--- config.mk ---
export PLATFORM = asap7
export DESIGN_NAME = fifo_wr_arbiter_flat
export DESIGN_NICKNAME = d
export VERILOG_FILES = /design/src/rtl/fifo_wr_arbiter_if.sv /design/src/rtl/fifo_wr_arbiter.sv /design/src/flat_wrapper.sv
export SDC_FILE = /design/constraint.sdc
export NUM_CORES = 1
export LEC_CHECK = 0
export ABC_AREA = 1
export BUFFER_PORTS_ARGS = -buffer_cell BUFx2_ASAP7_75t_R
export CAP_MARGIN = 20
export CORE_MARGIN = 2
export CORE_UTILIZATION = 55
export CORNER = TC
export DETAILED_ROUTE_END_ITERATION = 10
export GPL_TIMING_DRIVEN = 1
export HOLD_SLACK_MARGIN = 6.0
export PLACE_DENSITY = 0.95
export SKIP_CTS_REPAIR_TIMING = 1
export SYNTH_ARGS = -nofsm -noshare
export SYNTH_HDL_FRONTEND = slang
export SYNTH_SLANG_ARGS = --single-unit
--- constraint.sdc ---
# times in ps, capacitances in fF
create_clock -name clk_i -period 690 [get_ports clk_i]
set_input_delay 103.5 -clock clk_i [delete_from_list [all_inputs] [get_ports clk_i]]
set_output_delay 103.5 -clock clk_i [all_outputs]
set_load 10 [all_outputs]
--- src/rtl/fifo_wr_arbiter_if.sv ---
// Producer/fifo write-side bundle for fifo_wr_arbiter.
// master: producers plus fifo occupancy feedback; slave: the arbiter.
interface fifo_wr_arbiter_if #(
  parameter int unsigned N_REQ  = 4,
  parameter int unsigned DWIDTH = 32,
  parameter int unsigned AWIDTH = 4
);
  logic [N_REQ*DWIDTH-1:0] req_data_i;
  logic [N_REQ-1:0]        req_valid_i;
  logic [N_REQ-1:0]        req_ready_o;
  logic [DWIDTH-1:0]       fifo_data_o;
  logic                    fifo_wrreq_o;
  logic [AWIDTH:0]         fifo_usedw_i;

  modport master (
    output req_data_i, req_valid_i, fifo_usedw_i,
    input  req_ready_o, fifo_data_o, fifo_wrreq_o
  );

  modport slave (
    input  req_data_i, req_valid_i, fifo_usedw_i,
    output req_ready_o, fifo_data_o, fifo_wrreq_o
  );
endinterface

--- src/rtl/fifo_wr_arbiter.sv ---
// Round-robin write-port arbiter with burst hold in front of a single fifo.
// Occupancy feedback (usedw plus the word still in the output register)
// keeps the fifo from ever being written while full.
// Optional: define FIFO_WR_ARB_STALL_CNT_EN to add the saturating stall_cnt_o.
module fifo_wr_arbiter #(
  parameter int unsigned N_REQ     = 4,
  parameter int unsigned DWIDTH    = 32,
  parameter int unsigned AWIDTH    = 4,
  parameter int unsigned MAX_BURST = 4
) (
  input  logic                     clk_i,
  input  logic                     arstn_i,
  fifo_wr_arbiter_if.slave         bus,
  output logic [$clog2(N_REQ)-1:0] grant_id_o
`ifdef FIFO_WR_ARB_STALL_CNT_EN
  ,
  output logic [15:0]              stall_cnt_o
`endif
);

  localparam int unsigned IDW = $clog2(N_REQ);
  localparam int unsigned SW  = AWIDTH + 2;
  localparam int unsigned CW  = 8;
  localparam logic [SW-1:0] DEPTH = SW'(2 ** AWIDTH);

  localparam logic [0:0] ST_ARB   = 1'b0;
  localparam logic [0:0] ST_BURST = 1'b1;

  logic [0:0]     state_q, state_d;
  logic [IDW-1:0] rr_ptr_q, rr_ptr_d;
  logic [IDW-1:0] grant_d;
  logic [CW-1:0]  burst_cnt_q, burst_cnt_d;
  logic [IDW-1:0] sel_c, idx_c;
  logic [SW-1:0]  fill_c;
  logic           space_c, any_valid_c, accept_c;

  function automatic logic [IDW-1:0] next_idx(input logic [IDW-1:0] i);
    return (32'(i) + 32'd1 == N_REQ) ? '0 : i + IDW'(1);
  endfunction

  // Fill level as seen by the fifo once the registered word lands
  assign fill_c  = SW'(bus.fifo_usedw_i) + SW'(bus.fifo_wrreq_o);
  assign space_c = fill_c < DEPTH;

  // Source select: rotating priority from rr_ptr in ARB, current owner in BURST
  always_comb begin
    sel_c       = rr_ptr_q;
    idx_c       = '0;
    any_valid_c = 1'b0;
    if (state_q == ST_BURST) begin
      sel_c       = grant_id_o;
      any_valid_c = bus.req_valid_i[grant_id_o];
    end else begin
      for (int unsigned k = 0; k < N_REQ; k++) begin
        idx_c = IDW'((32'(rr_ptr_q) + k) % N_REQ);
        if (!any_valid_c && bus.req_valid_i[idx_c]) begin
          sel_c       = idx_c;
          any_valid_c = 1'b1;
        end
      end
    end
  end

  // One-hot ready, held low while in reset or when the fifo has no room
  always_comb begin
    bus.req_ready_o = '0;
    if (arstn_i && space_c && any_valid_c) begin
      bus.req_ready_o[sel_c] = 1'b1;
    end
  end

  assign accept_c = bus.req_valid_i[sel_c] & bus.req_ready_o[sel_c];

  // Next-state and grant bookkeeping
  always_comb begin
    state_d     = state_q;
    rr_ptr_d    = rr_ptr_q;
    burst_cnt_d = burst_cnt_q;
    grant_d     = grant_id_o;
    case (state_q)
      ST_ARB: begin
        if (accept_c) begin
          grant_d = sel_c;
          if (MAX_BURST > 1) begin
            state_d     = ST_BURST;
            burst_cnt_d = CW'(1);
          end else begin
            rr_ptr_d = next_idx(sel_c);
          end
        end
      end
      default: begin
        if (!bus.req_valid_i[grant_id_o]) begin
          // Owner went idle: release immediately
          state_d     = ST_ARB;
          rr_ptr_d    = next_idx(grant_id_o);
          burst_cnt_d = '0;
        end else if (accept_c) begin
          burst_cnt_d = burst_cnt_q + CW'(1);
          if (32'(burst_cnt_q) + 32'd1 == MAX_BURST) begin
            state_d  = ST_ARB;
            rr_ptr_d = next_idx(grant_id_o);
          end
        end
      end
    endcase
  end

  // FSM state register
  always_ff @(posedge clk_i or negedge arstn_i) begin
    if (!arstn_i) begin
      state_q <= ST_ARB;
    end else begin
      state_q <= state_d;
    end
  end

  // Round-robin pointer, burst counter and grant registers
  always_ff @(posedge clk_i or negedge arstn_i) begin
    if (!arstn_i) begin
      rr_ptr_q    <= '0;
      burst_cnt_q <= '0;
      grant_id_o  <= '0;
    end else begin
      rr_ptr_q    <= rr_ptr_d;
      burst_cnt_q <= burst_cnt_d;
      grant_id_o  <= grant_d;
    end
  end

  // Output stage: one accepted word becomes one fifo write a cycle later
  always_ff @(posedge clk_i or negedge arstn_i) begin
    if (!arstn_i) begin
      bus.fifo_wrreq_o <= 1'b0;
      bus.fifo_data_o  <= '0;
    end else begin
      bus.fifo_wrreq_o <= accept_c;
      if (accept_c) begin
        bus.fifo_data_o <= bus.req_data_i[32'(sel_c)*DWIDTH +: DWIDTH];
      end
    end
  end

`ifdef FIFO_WR_ARB_STALL_CNT_EN
  // Saturating count of cycles where someone wants to write but there is no room
  always_ff @(posedge clk_i or negedge arstn_i) begin
    if (!arstn_i) begin
      stall_cnt_o <= '0;
    end else if ((|bus.req_valid_i) && !space_c && (stall_cnt_o != 16'hFFFF)) begin
      stall_cnt_o <= stall_cnt_o + 16'd1;
    end
  end
`endif

endmodule

--- src/flat_wrapper.sv ---
// flat-port wrapper written by rule: the top's interface ports become plain ports
module fifo_wr_arbiter_flat 
#(
  parameter int unsigned N_REQ     = 4,
  parameter int unsigned DWIDTH    = 32,
  parameter int unsigned AWIDTH    = 4,
  parameter int unsigned MAX_BURST = 4
)
  (clk_i, arstn_i, grant_id_o, bus_req_data_i, bus_req_valid_i, bus_fifo_usedw_i, bus_req_ready_o, bus_fifo_data_o, bus_fifo_wrreq_o);
  fifo_wr_arbiter_if #(.N_REQ(N_REQ), .DWIDTH(DWIDTH), .AWIDTH(AWIDTH)) bus_i ();
  input  logic clk_i;
  input  logic arstn_i;
  output logic [$clog2(N_REQ)-1:0] grant_id_o;
  input wire logic [$bits(bus_i.req_data_i)-1:0] bus_req_data_i;
  input wire logic [$bits(bus_i.req_valid_i)-1:0] bus_req_valid_i;
  input wire logic [$bits(bus_i.fifo_usedw_i)-1:0] bus_fifo_usedw_i;
  output wire logic [$bits(bus_i.req_ready_o)-1:0] bus_req_ready_o;
  output wire logic [$bits(bus_i.fifo_data_o)-1:0] bus_fifo_data_o;
  output wire logic [$bits(bus_i.fifo_wrreq_o)-1:0] bus_fifo_wrreq_o;
  assign bus_i.req_data_i = bus_req_data_i;
  assign bus_i.req_valid_i = bus_req_valid_i;
  assign bus_i.fifo_usedw_i = bus_fifo_usedw_i;
  assign bus_req_ready_o = bus_i.req_ready_o;
  assign bus_fifo_data_o = bus_i.fifo_data_o;
  assign bus_fifo_wrreq_o = bus_i.fifo_wrreq_o;
  fifo_wr_arbiter #(.N_REQ(N_REQ), .DWIDTH(DWIDTH), .AWIDTH(AWIDTH), .MAX_BURST(MAX_BURST)) u_core (.clk_i(clk_i), .arstn_i(arstn_i), .bus(bus_i), .grant_id_o(grant_id_o));
endmodule
==> out/qor.yml, run 1 <==
status: "complete, no violations"
timing.final.crit_share_pct: 94.00
antenna_left: 0
multi_input_area_um2: 40.14
drc: 0
min_period_ps: 648.6
slew_viol_final: 0
vias: 5629
grt_max_degree: 87
peakVddDrop_mv: 11.95
synth_area_leaders: "DFFASRHQNx1 (26%), AOI21x1 (18%), OAI21x1 (15%)"
grt_first_pass_wirelength_mm: 2.671
fmax_mhz: 1542
cts_max_level: 2
ys_seq_area_share_pct: 25.69
rsz0062_at_grt: "false"
tightest_slew_ps: 246.1
core_area_um2: 119.0
drive_gt1_share_pct: 29.11
clkTransAtPathRegs_ps: 27
required_ps: 587
synth-async-reset-ratio_pct: 100.0
fp.dieArea_um2: 228.3
critPathMaxFanout: 15
postLayoutCellArea_um2: 83.32
clock_sinks: 46
end_kind: "primary output"
place_hpwl_mm: 1.360
hold_path_class: "reg -> reg"
num_antenna_cells: 0
avgSynthCellArea_um2: 0.1093
power_density_mw_per_mm2: 12450
skew_ps: 3.536
syn_area_um2: 67.87
yosysUniqueCellTypes: 27
start_util_pct: 57.05
avgViaCountPerCell: 6.248
arrival_ps: 545
drt-total-wl_mm: 1.659
crit_path_start_kind: "flip-flop"
yosysTopAreaCell: "DFFASRHQNx1"
clock_latency_ps: 58
cts_tree: "built"
grt-ovfl-total: 0
area_growth_syn_to_layout_pct: 22.77
grt_pass1_vias: 5464
crit_type: "reg -> out"
io-pin-count: 178
max-cap-violations: 0
synth.top_cell.area_share_pct: 25.69
wire_per_inst_um: 1.841
setup_tns_ps: 0
power_mw: 1.037
die_w_um: 15.11
yosysWarnings: 1
synth_common_cells: "INVx1 (156), AOI21x1 (103), NOR2x1 (85), OAI21x1 (85), DFFASRHQNx1 (46)"
seq_area_um2: 17.44
synthFlopType: "DFFASRHQNx1"
nNetsFinal: 959
die_y_um: 15.11
leakagePower_nw: 56.51
first_pass_iters: 4
post_dp_cell_area_um2: 82.36
gp_congestion: 0.5811
grtUsageTotal_pct: 8.933
hold_violations: 0
syn_inst: 621
fill_cells: 554
cts_root_buf: "BUFx4"
yosysMostFrequentCell: "INVx1"
dr.first_iter.drc_count: 116
clockBufferDepth: 2
worst-r2r-setup-slack_ps: 74
numPortBuffers: 177
placementRows: 40
setup_viol: 0
cts_buffers: 5
relSlewSlack_pct: 23.09
yosys_register_bits: 46
placed cells by master, fill, tap and decap left out, types with 9 or more instances in the layout:
master         n
AND2x2        38
AND3x1         9
AO21x1        12
AOI21x1      103
BUFx2        178
DFFASRHQNx1   46
INVx1        156
NAND2x1       24
NOR2x1        85
OAI21x1       85
TIEHIx1       46
layout make-up:
class                           count  share of cell area, %
Tie cell                           46                  2.415
Tap cell                           80                  2.800
Clock buffer                        8                  1.155
Sequential cell                    46                  20.93
Timing Repair Buffer              183                  16.26
Multi-Input combinational cell    381                  48.17
Inverter                          157                  8.276
path summary, 6_finish.rpt:
check                                                        from                                      to  depth (start not counted)
worst min-delay path            u_core.burst_cnt_q[2]$_DFFE_PN0P_       u_core.burst_cnt_q[2]$_DFFE_PN0P_                          1
min in group asynchronous                                 arstn_i  u_core.bus.fifo_data_o[29]$_DFFE_PN0P_                          2
worst max-delay path               u_core.rr_ptr_q[0]$_DFFE_PN0P_                      bus_req_ready_o[2]                         11
max in group asynchronous                                 arstn_i  u_core.bus.fifo_data_o[27]$_DFFE_PN0P_                          2
worst max register to register     u_core.rr_ptr_q[0]$_DFFE_PN0P_  u_core.bus.fifo_data_o[19]$_DFFE_PN0P_                         12
worst min register to register  u_core.burst_cnt_q[2]$_DFFE_PN0P_       u_core.burst_cnt_q[2]$_DFFE_PN0P_                          1
flip-flops by register name, summed over array words and instances (netlist names):
register / cells
u_core.grant_id_o: 2
u_core.bus.fifo_data_o: 32
u_core.bus.fifo_wrreq_o: 1
u_core.state_q: 1
u_core.rr_ptr_q: 2
u_core.burst_cnt_q: 8
power by group:
group          total, mW  internal, mW  leakage, nW  switching [mW]
registers          0.149         0.125         8.26          0.0240
logic              0.838         0.263         47.0           0.574
clock network     0.0507        0.0255         1.21          0.0253
critical path, cell delays in order (launching register included):
cell	delay, ps
DFFASRHQNx1	124
INVx3	43
NAND2x1	22
AOI21x1	21
NOR2x1	33
NAND3x1	34
OAI21x1	15
XOR2x2	40
AOI21x1	46
INVx1	36
AND3x1	31
BUFx2	38
cells by family (layout without fill, tap and decap cells):
logic type	count (synthesis)	in the layout	share of synthesized area, %
AO/OA/AOI/OAI	203	203	34.37
AND/OR/NAND/NOR	174	174	23.82
XOR/XNOR	4	4	0.9452
other	1	46	0.06445
buffers and inverters	193	348	15.10
flip-flops	46	46	25.69
stage by stage:
step / utilization [%] / worst slack, ps / hold WS [ps] / std cells
2_1_floorplan: - / 176.2 / 57.71 / 666
3_3_place_gp: 69.23 / 119.7 / 59.20 / 893
3_5_place_dp: 69.23 / 109.0 / 61.73 / 893
4_1_cts: 70.04 / 42.33 / 61.67 / 901
5_1_grt: 70.04 / 21.73 / 63.46 / 901
6_report: 70.04 / 41.41 / 62.53 / 901
metal layers:
layer  wire [um]  vias up  share of wire (%)  GRT usage, %
M3           738      439                 44         16.22
M7             0        -                  0             0
M5           132        0                8.0         4.299
M4           323      106                 19         7.551
M6             0        0                  0             0
M1             -     2251                  -             -
M2           464     2833                 28         16.30
Power figures use the tool's default switching activity.
==> run 2, diff against run 1 <==
--- a/config.mk
+++ b/config.mk
@@ -9,12 +9,12 @@
 export BUFFER_PORTS_ARGS = -buffer_cell BUFx2_ASAP7_75t_R
 export CAP_MARGIN = 20
 export CORE_MARGIN = 2
-export CORE_UTILIZATION = 55
+export CORE_UTILIZATION = 48
 export CORNER = TC
 export DETAILED_ROUTE_END_ITERATION = 10
 export GPL_TIMING_DRIVEN = 1
 export HOLD_SLACK_MARGIN = 6.0
-export PLACE_DENSITY = 0.95
+export PLACE_DENSITY = 0.91
 export SKIP_CTS_REPAIR_TIMING = 1
 export SYNTH_ARGS = -nofsm -noshare
 export SYNTH_HDL_FRONTEND = slang
==> constraint.sdc (replaced) <==
# times in ps, capacitances in fF
create_clock -name clk_i -period 570 [get_ports clk_i]
set_input_delay 85.5 -clock clk_i [delete_from_list [all_inputs] [get_ports clk_i]]
set_output_delay 85.5 -clock clk_i [all_outputs]
set_load 10 [all_outputs]
==> out/qor.yml, run 2 (same netlist as run 1, synthesis figures left out) <==
vias: 5600  # -0.52%
hold_violations: 0  # unchanged
nNetsFinal: 966  # +0.73%
grt-ovfl-total: 0  # unchanged
wire_per_inst_um: 1.849  # +0.42%
crit_buf_inv: 3  # unchanged
cts_root_buf: "BUFx4"
clock_latency_ps: 58  # about the same
r2r_cells: 12  # unchanged
dr.first_iter.drc_count: 130  # +12%
max-cap-violations: 0  # unchanged
die_w_um: 15.89  # +5.2%
cts_tree: "built"
cp_num_cells: 11  # unchanged
tightest_slew_ps: 189.3  # -56.82 ps
min_path_cells: 1  # unchanged
place_hpwl_mm: 1.423  # +4.6%
power_density_mw_per_mm2: 14910  # +20%
fp.dieArea_um2: 252.5  # +11%
largest-register: "u_core.bus.fifo_data_o"
final_cells: 914  # +1.4%
critPathMaxFanout: 7  # -8
slew_viol_final: 0  # unchanged
fill_cells: 741  # +34%
core_area_um2: 137.3  # +15%
arrival_ps: 466  # -79 ps
slowest_delay_ps: 88  # -35 ps
die_y_um: 15.89  # +5.2%
crit_chain: "BUFx3 -> NAND2x1 -> AOI21x1 -> NOR2x1 -> NAND3x1 -> OAI21x1 -> XOR2x2 -> AOI21x1 -> INVx1 -> AND3x1 -> BUFx2"
cp_common_cell: "AOI21x1"
gp_congestion: 0.5748  # -1.1%
required_ps: 485  # -102 ps
clockBufferDepth: 2  # unchanged
mostFrequentLayoutCell: "BUFx2"
leakagePower_nw: 57.32  # +1.4%
hold_path_class: "reg -> reg"
hp-start: "u_core.burst_cnt_q[2]$_DFFE_PN0P_"
fmax_mhz: 1814
grt_first_pass_wirelength_mm: 2.663  # -0.30%
critPathLaunch: "u_core.rr_ptr_q[0]$_DFFE_PN0P_"
final_cell_mix: "BUFx2 (177), INVx1 (156), AOI21x1 (103)"
place_inst: 906  # +1.5%
avgViaCountPerCell: 6.127  # -1.9%
critical_path.top_delay_family: "simple AND/OR/NAND/NOR gates"
clock_sinks: 46  # unchanged
drive_gt1_share_pct: 29.71  # +0.60 points
start_util_pct: 49.43  # -7.6 points
numPortBuffers: 177  # unchanged
placementRows: 43  # +7.5%
wl_m2_um: 501  # +8.0%
peakVddDrop_mv: 6.251  # -48%
min_period_ps: 551.3
cp_slowest_cell: "DFFASRHQNx1"
setup_viol: 0  # unchanged
grtUsageTotal_pct: 8.212  # -0.72 points
timing.rr.start: "u_core.rr_ptr_q[0]$_DFFE_PN0P_"
setup_tns_ps: 0  # unchanged
grt_pass1_vias: 5321  # -2.6%
rsz0062_at_grt: "false"
worst-r2r-setup-slack_ps: 66  # -8 ps
r2r_end: "u_core.bus.fifo_data_o[27]$_DFFE_PN0P_"
cts_max_level: 2  # unchanged
crit_type: "reg -> out"
status: "complete, no violations"
relSlewSlack_pct: 40.85  # +18 points
top_regs: "u_core.bus.fifo_data_o x32, u_core.burst_cnt_q x8"
drc: 0  # unchanged
cts_buffers: 5  # unchanged
skew_ps: 3.907  # +0.3707 ps
end_kind: "primary output"
grt_max_degree: 65  # -25%
route.m4.wl_um: 325  # +0.62%
largest_reg_flops: 32  # unchanged
clkTransAtPathRegs_ps: 26  # about the same
num_antenna_cells: 0  # unchanged
timing.final.crit_share_pct: 96.71
drt-total-wl_mm: 1.690  # +1.9%
hold-path-endpoint: "u_core.burst_cnt_q[2]$_DFFE_PN0P_"
crit_path_start_kind: "flip-flop"
area_growth_syn_to_layout_pct: 23.89
m3_length_um: 729  # -1.2%
first_pass_iters: 4  # unchanged
antenna_left: 0  # unchanged
io-pin-count: 178  # unchanged
==> run 2: changes by cell type in the layout (fill, tap and decap cells not counted), sizes merged <==
cell | before | now
BUF | 191 | 197
INV | 157 | 158
==> run 2: routing by layer <==
| layer | part of all wire, % | vias up | track usage [%] |
|---|---|---|---|
| M1 | - | 2265 | - |
| M2 | 30 | 2838 | 15.27 |
| M3 | 43 | 390 | 15.20 |
| M4 | 19 | 107 | 6.685 |
| M5 | 7.9 | 0 | 3.543 |
| M6 | 0 | 0 | 0 |
| M7 | 0 | - | 0 |
==> run 2: layout make-up <==
class | instances | area (um^2) | area share, %
Sequential cell | 46 | 17.44 | 20.74
Tie cell | 46 | 2.012 | 2.393
Tap cell | 86 | 2.508 | 2.982
Multi-Input combinational cell | 381 | 40.14 | 47.74
Timing Repair Buffer | 190 | 14.10 | 16.77
Clock inverter | 1 | 0.07290 | 0.08670
Inverter | 157 | 6.896 | 8.202
Clock buffer | 7 | 0.9185 | 1.092
==> run 2: worst max-delay path by stage <==
| stage | to |
|---|---|
| 2_1_floorplan | bus_req_ready_o[0] |
| 5_1_grt | bus_req_ready_o[2] |
| 3_3_place_gp | bus_req_ready_o[2] |
| 3_5_place_dp | bus_req_ready_o[2] |
| 4_1_cts | bus_req_ready_o[2] |
| 6_report | bus_req_ready_o[2] |
==> run 2: report_power, final <==
part | switching, mW | internal (mW)
Combinational | 0.707 | 0.312
Sequential | 0.0216 | 0.151
Clock | 0.0317 | 0.0313
==> run 2: through the flow <==
step	worst slack, ps	cell area (um^2)	total power, mW	utilization, %	hold slack, ps
6_report	18.73	84.08	1.254	61.24	59.76
5_1_grt	0.3151	84.08	1.310	61.24	60.43
4_1_cts	18.05	84.08	1.256	61.24	59.44
3_5_place_dp	85.61	83.09	1.193	60.52	60.44
3_3_place_gp	92.11	83.09	1.183	60.52	60.14
2_1_floorplan	74.15	69.84	1.102	-	57.71
==> run 2: worst register-to-register path: stages, from the launching register on <==
cell,delay (ps)
DFFASRHQNx1,90
BUFx3,40
XOR2x2,45
OAI21x1,18
NAND2x2,21
NAND3x1,20
OAI21x1,18
XOR2x2,33
AOI21x1,35
BUFx6f,52
AND2x2,87
OAI21x1,12
AOI21x1,16
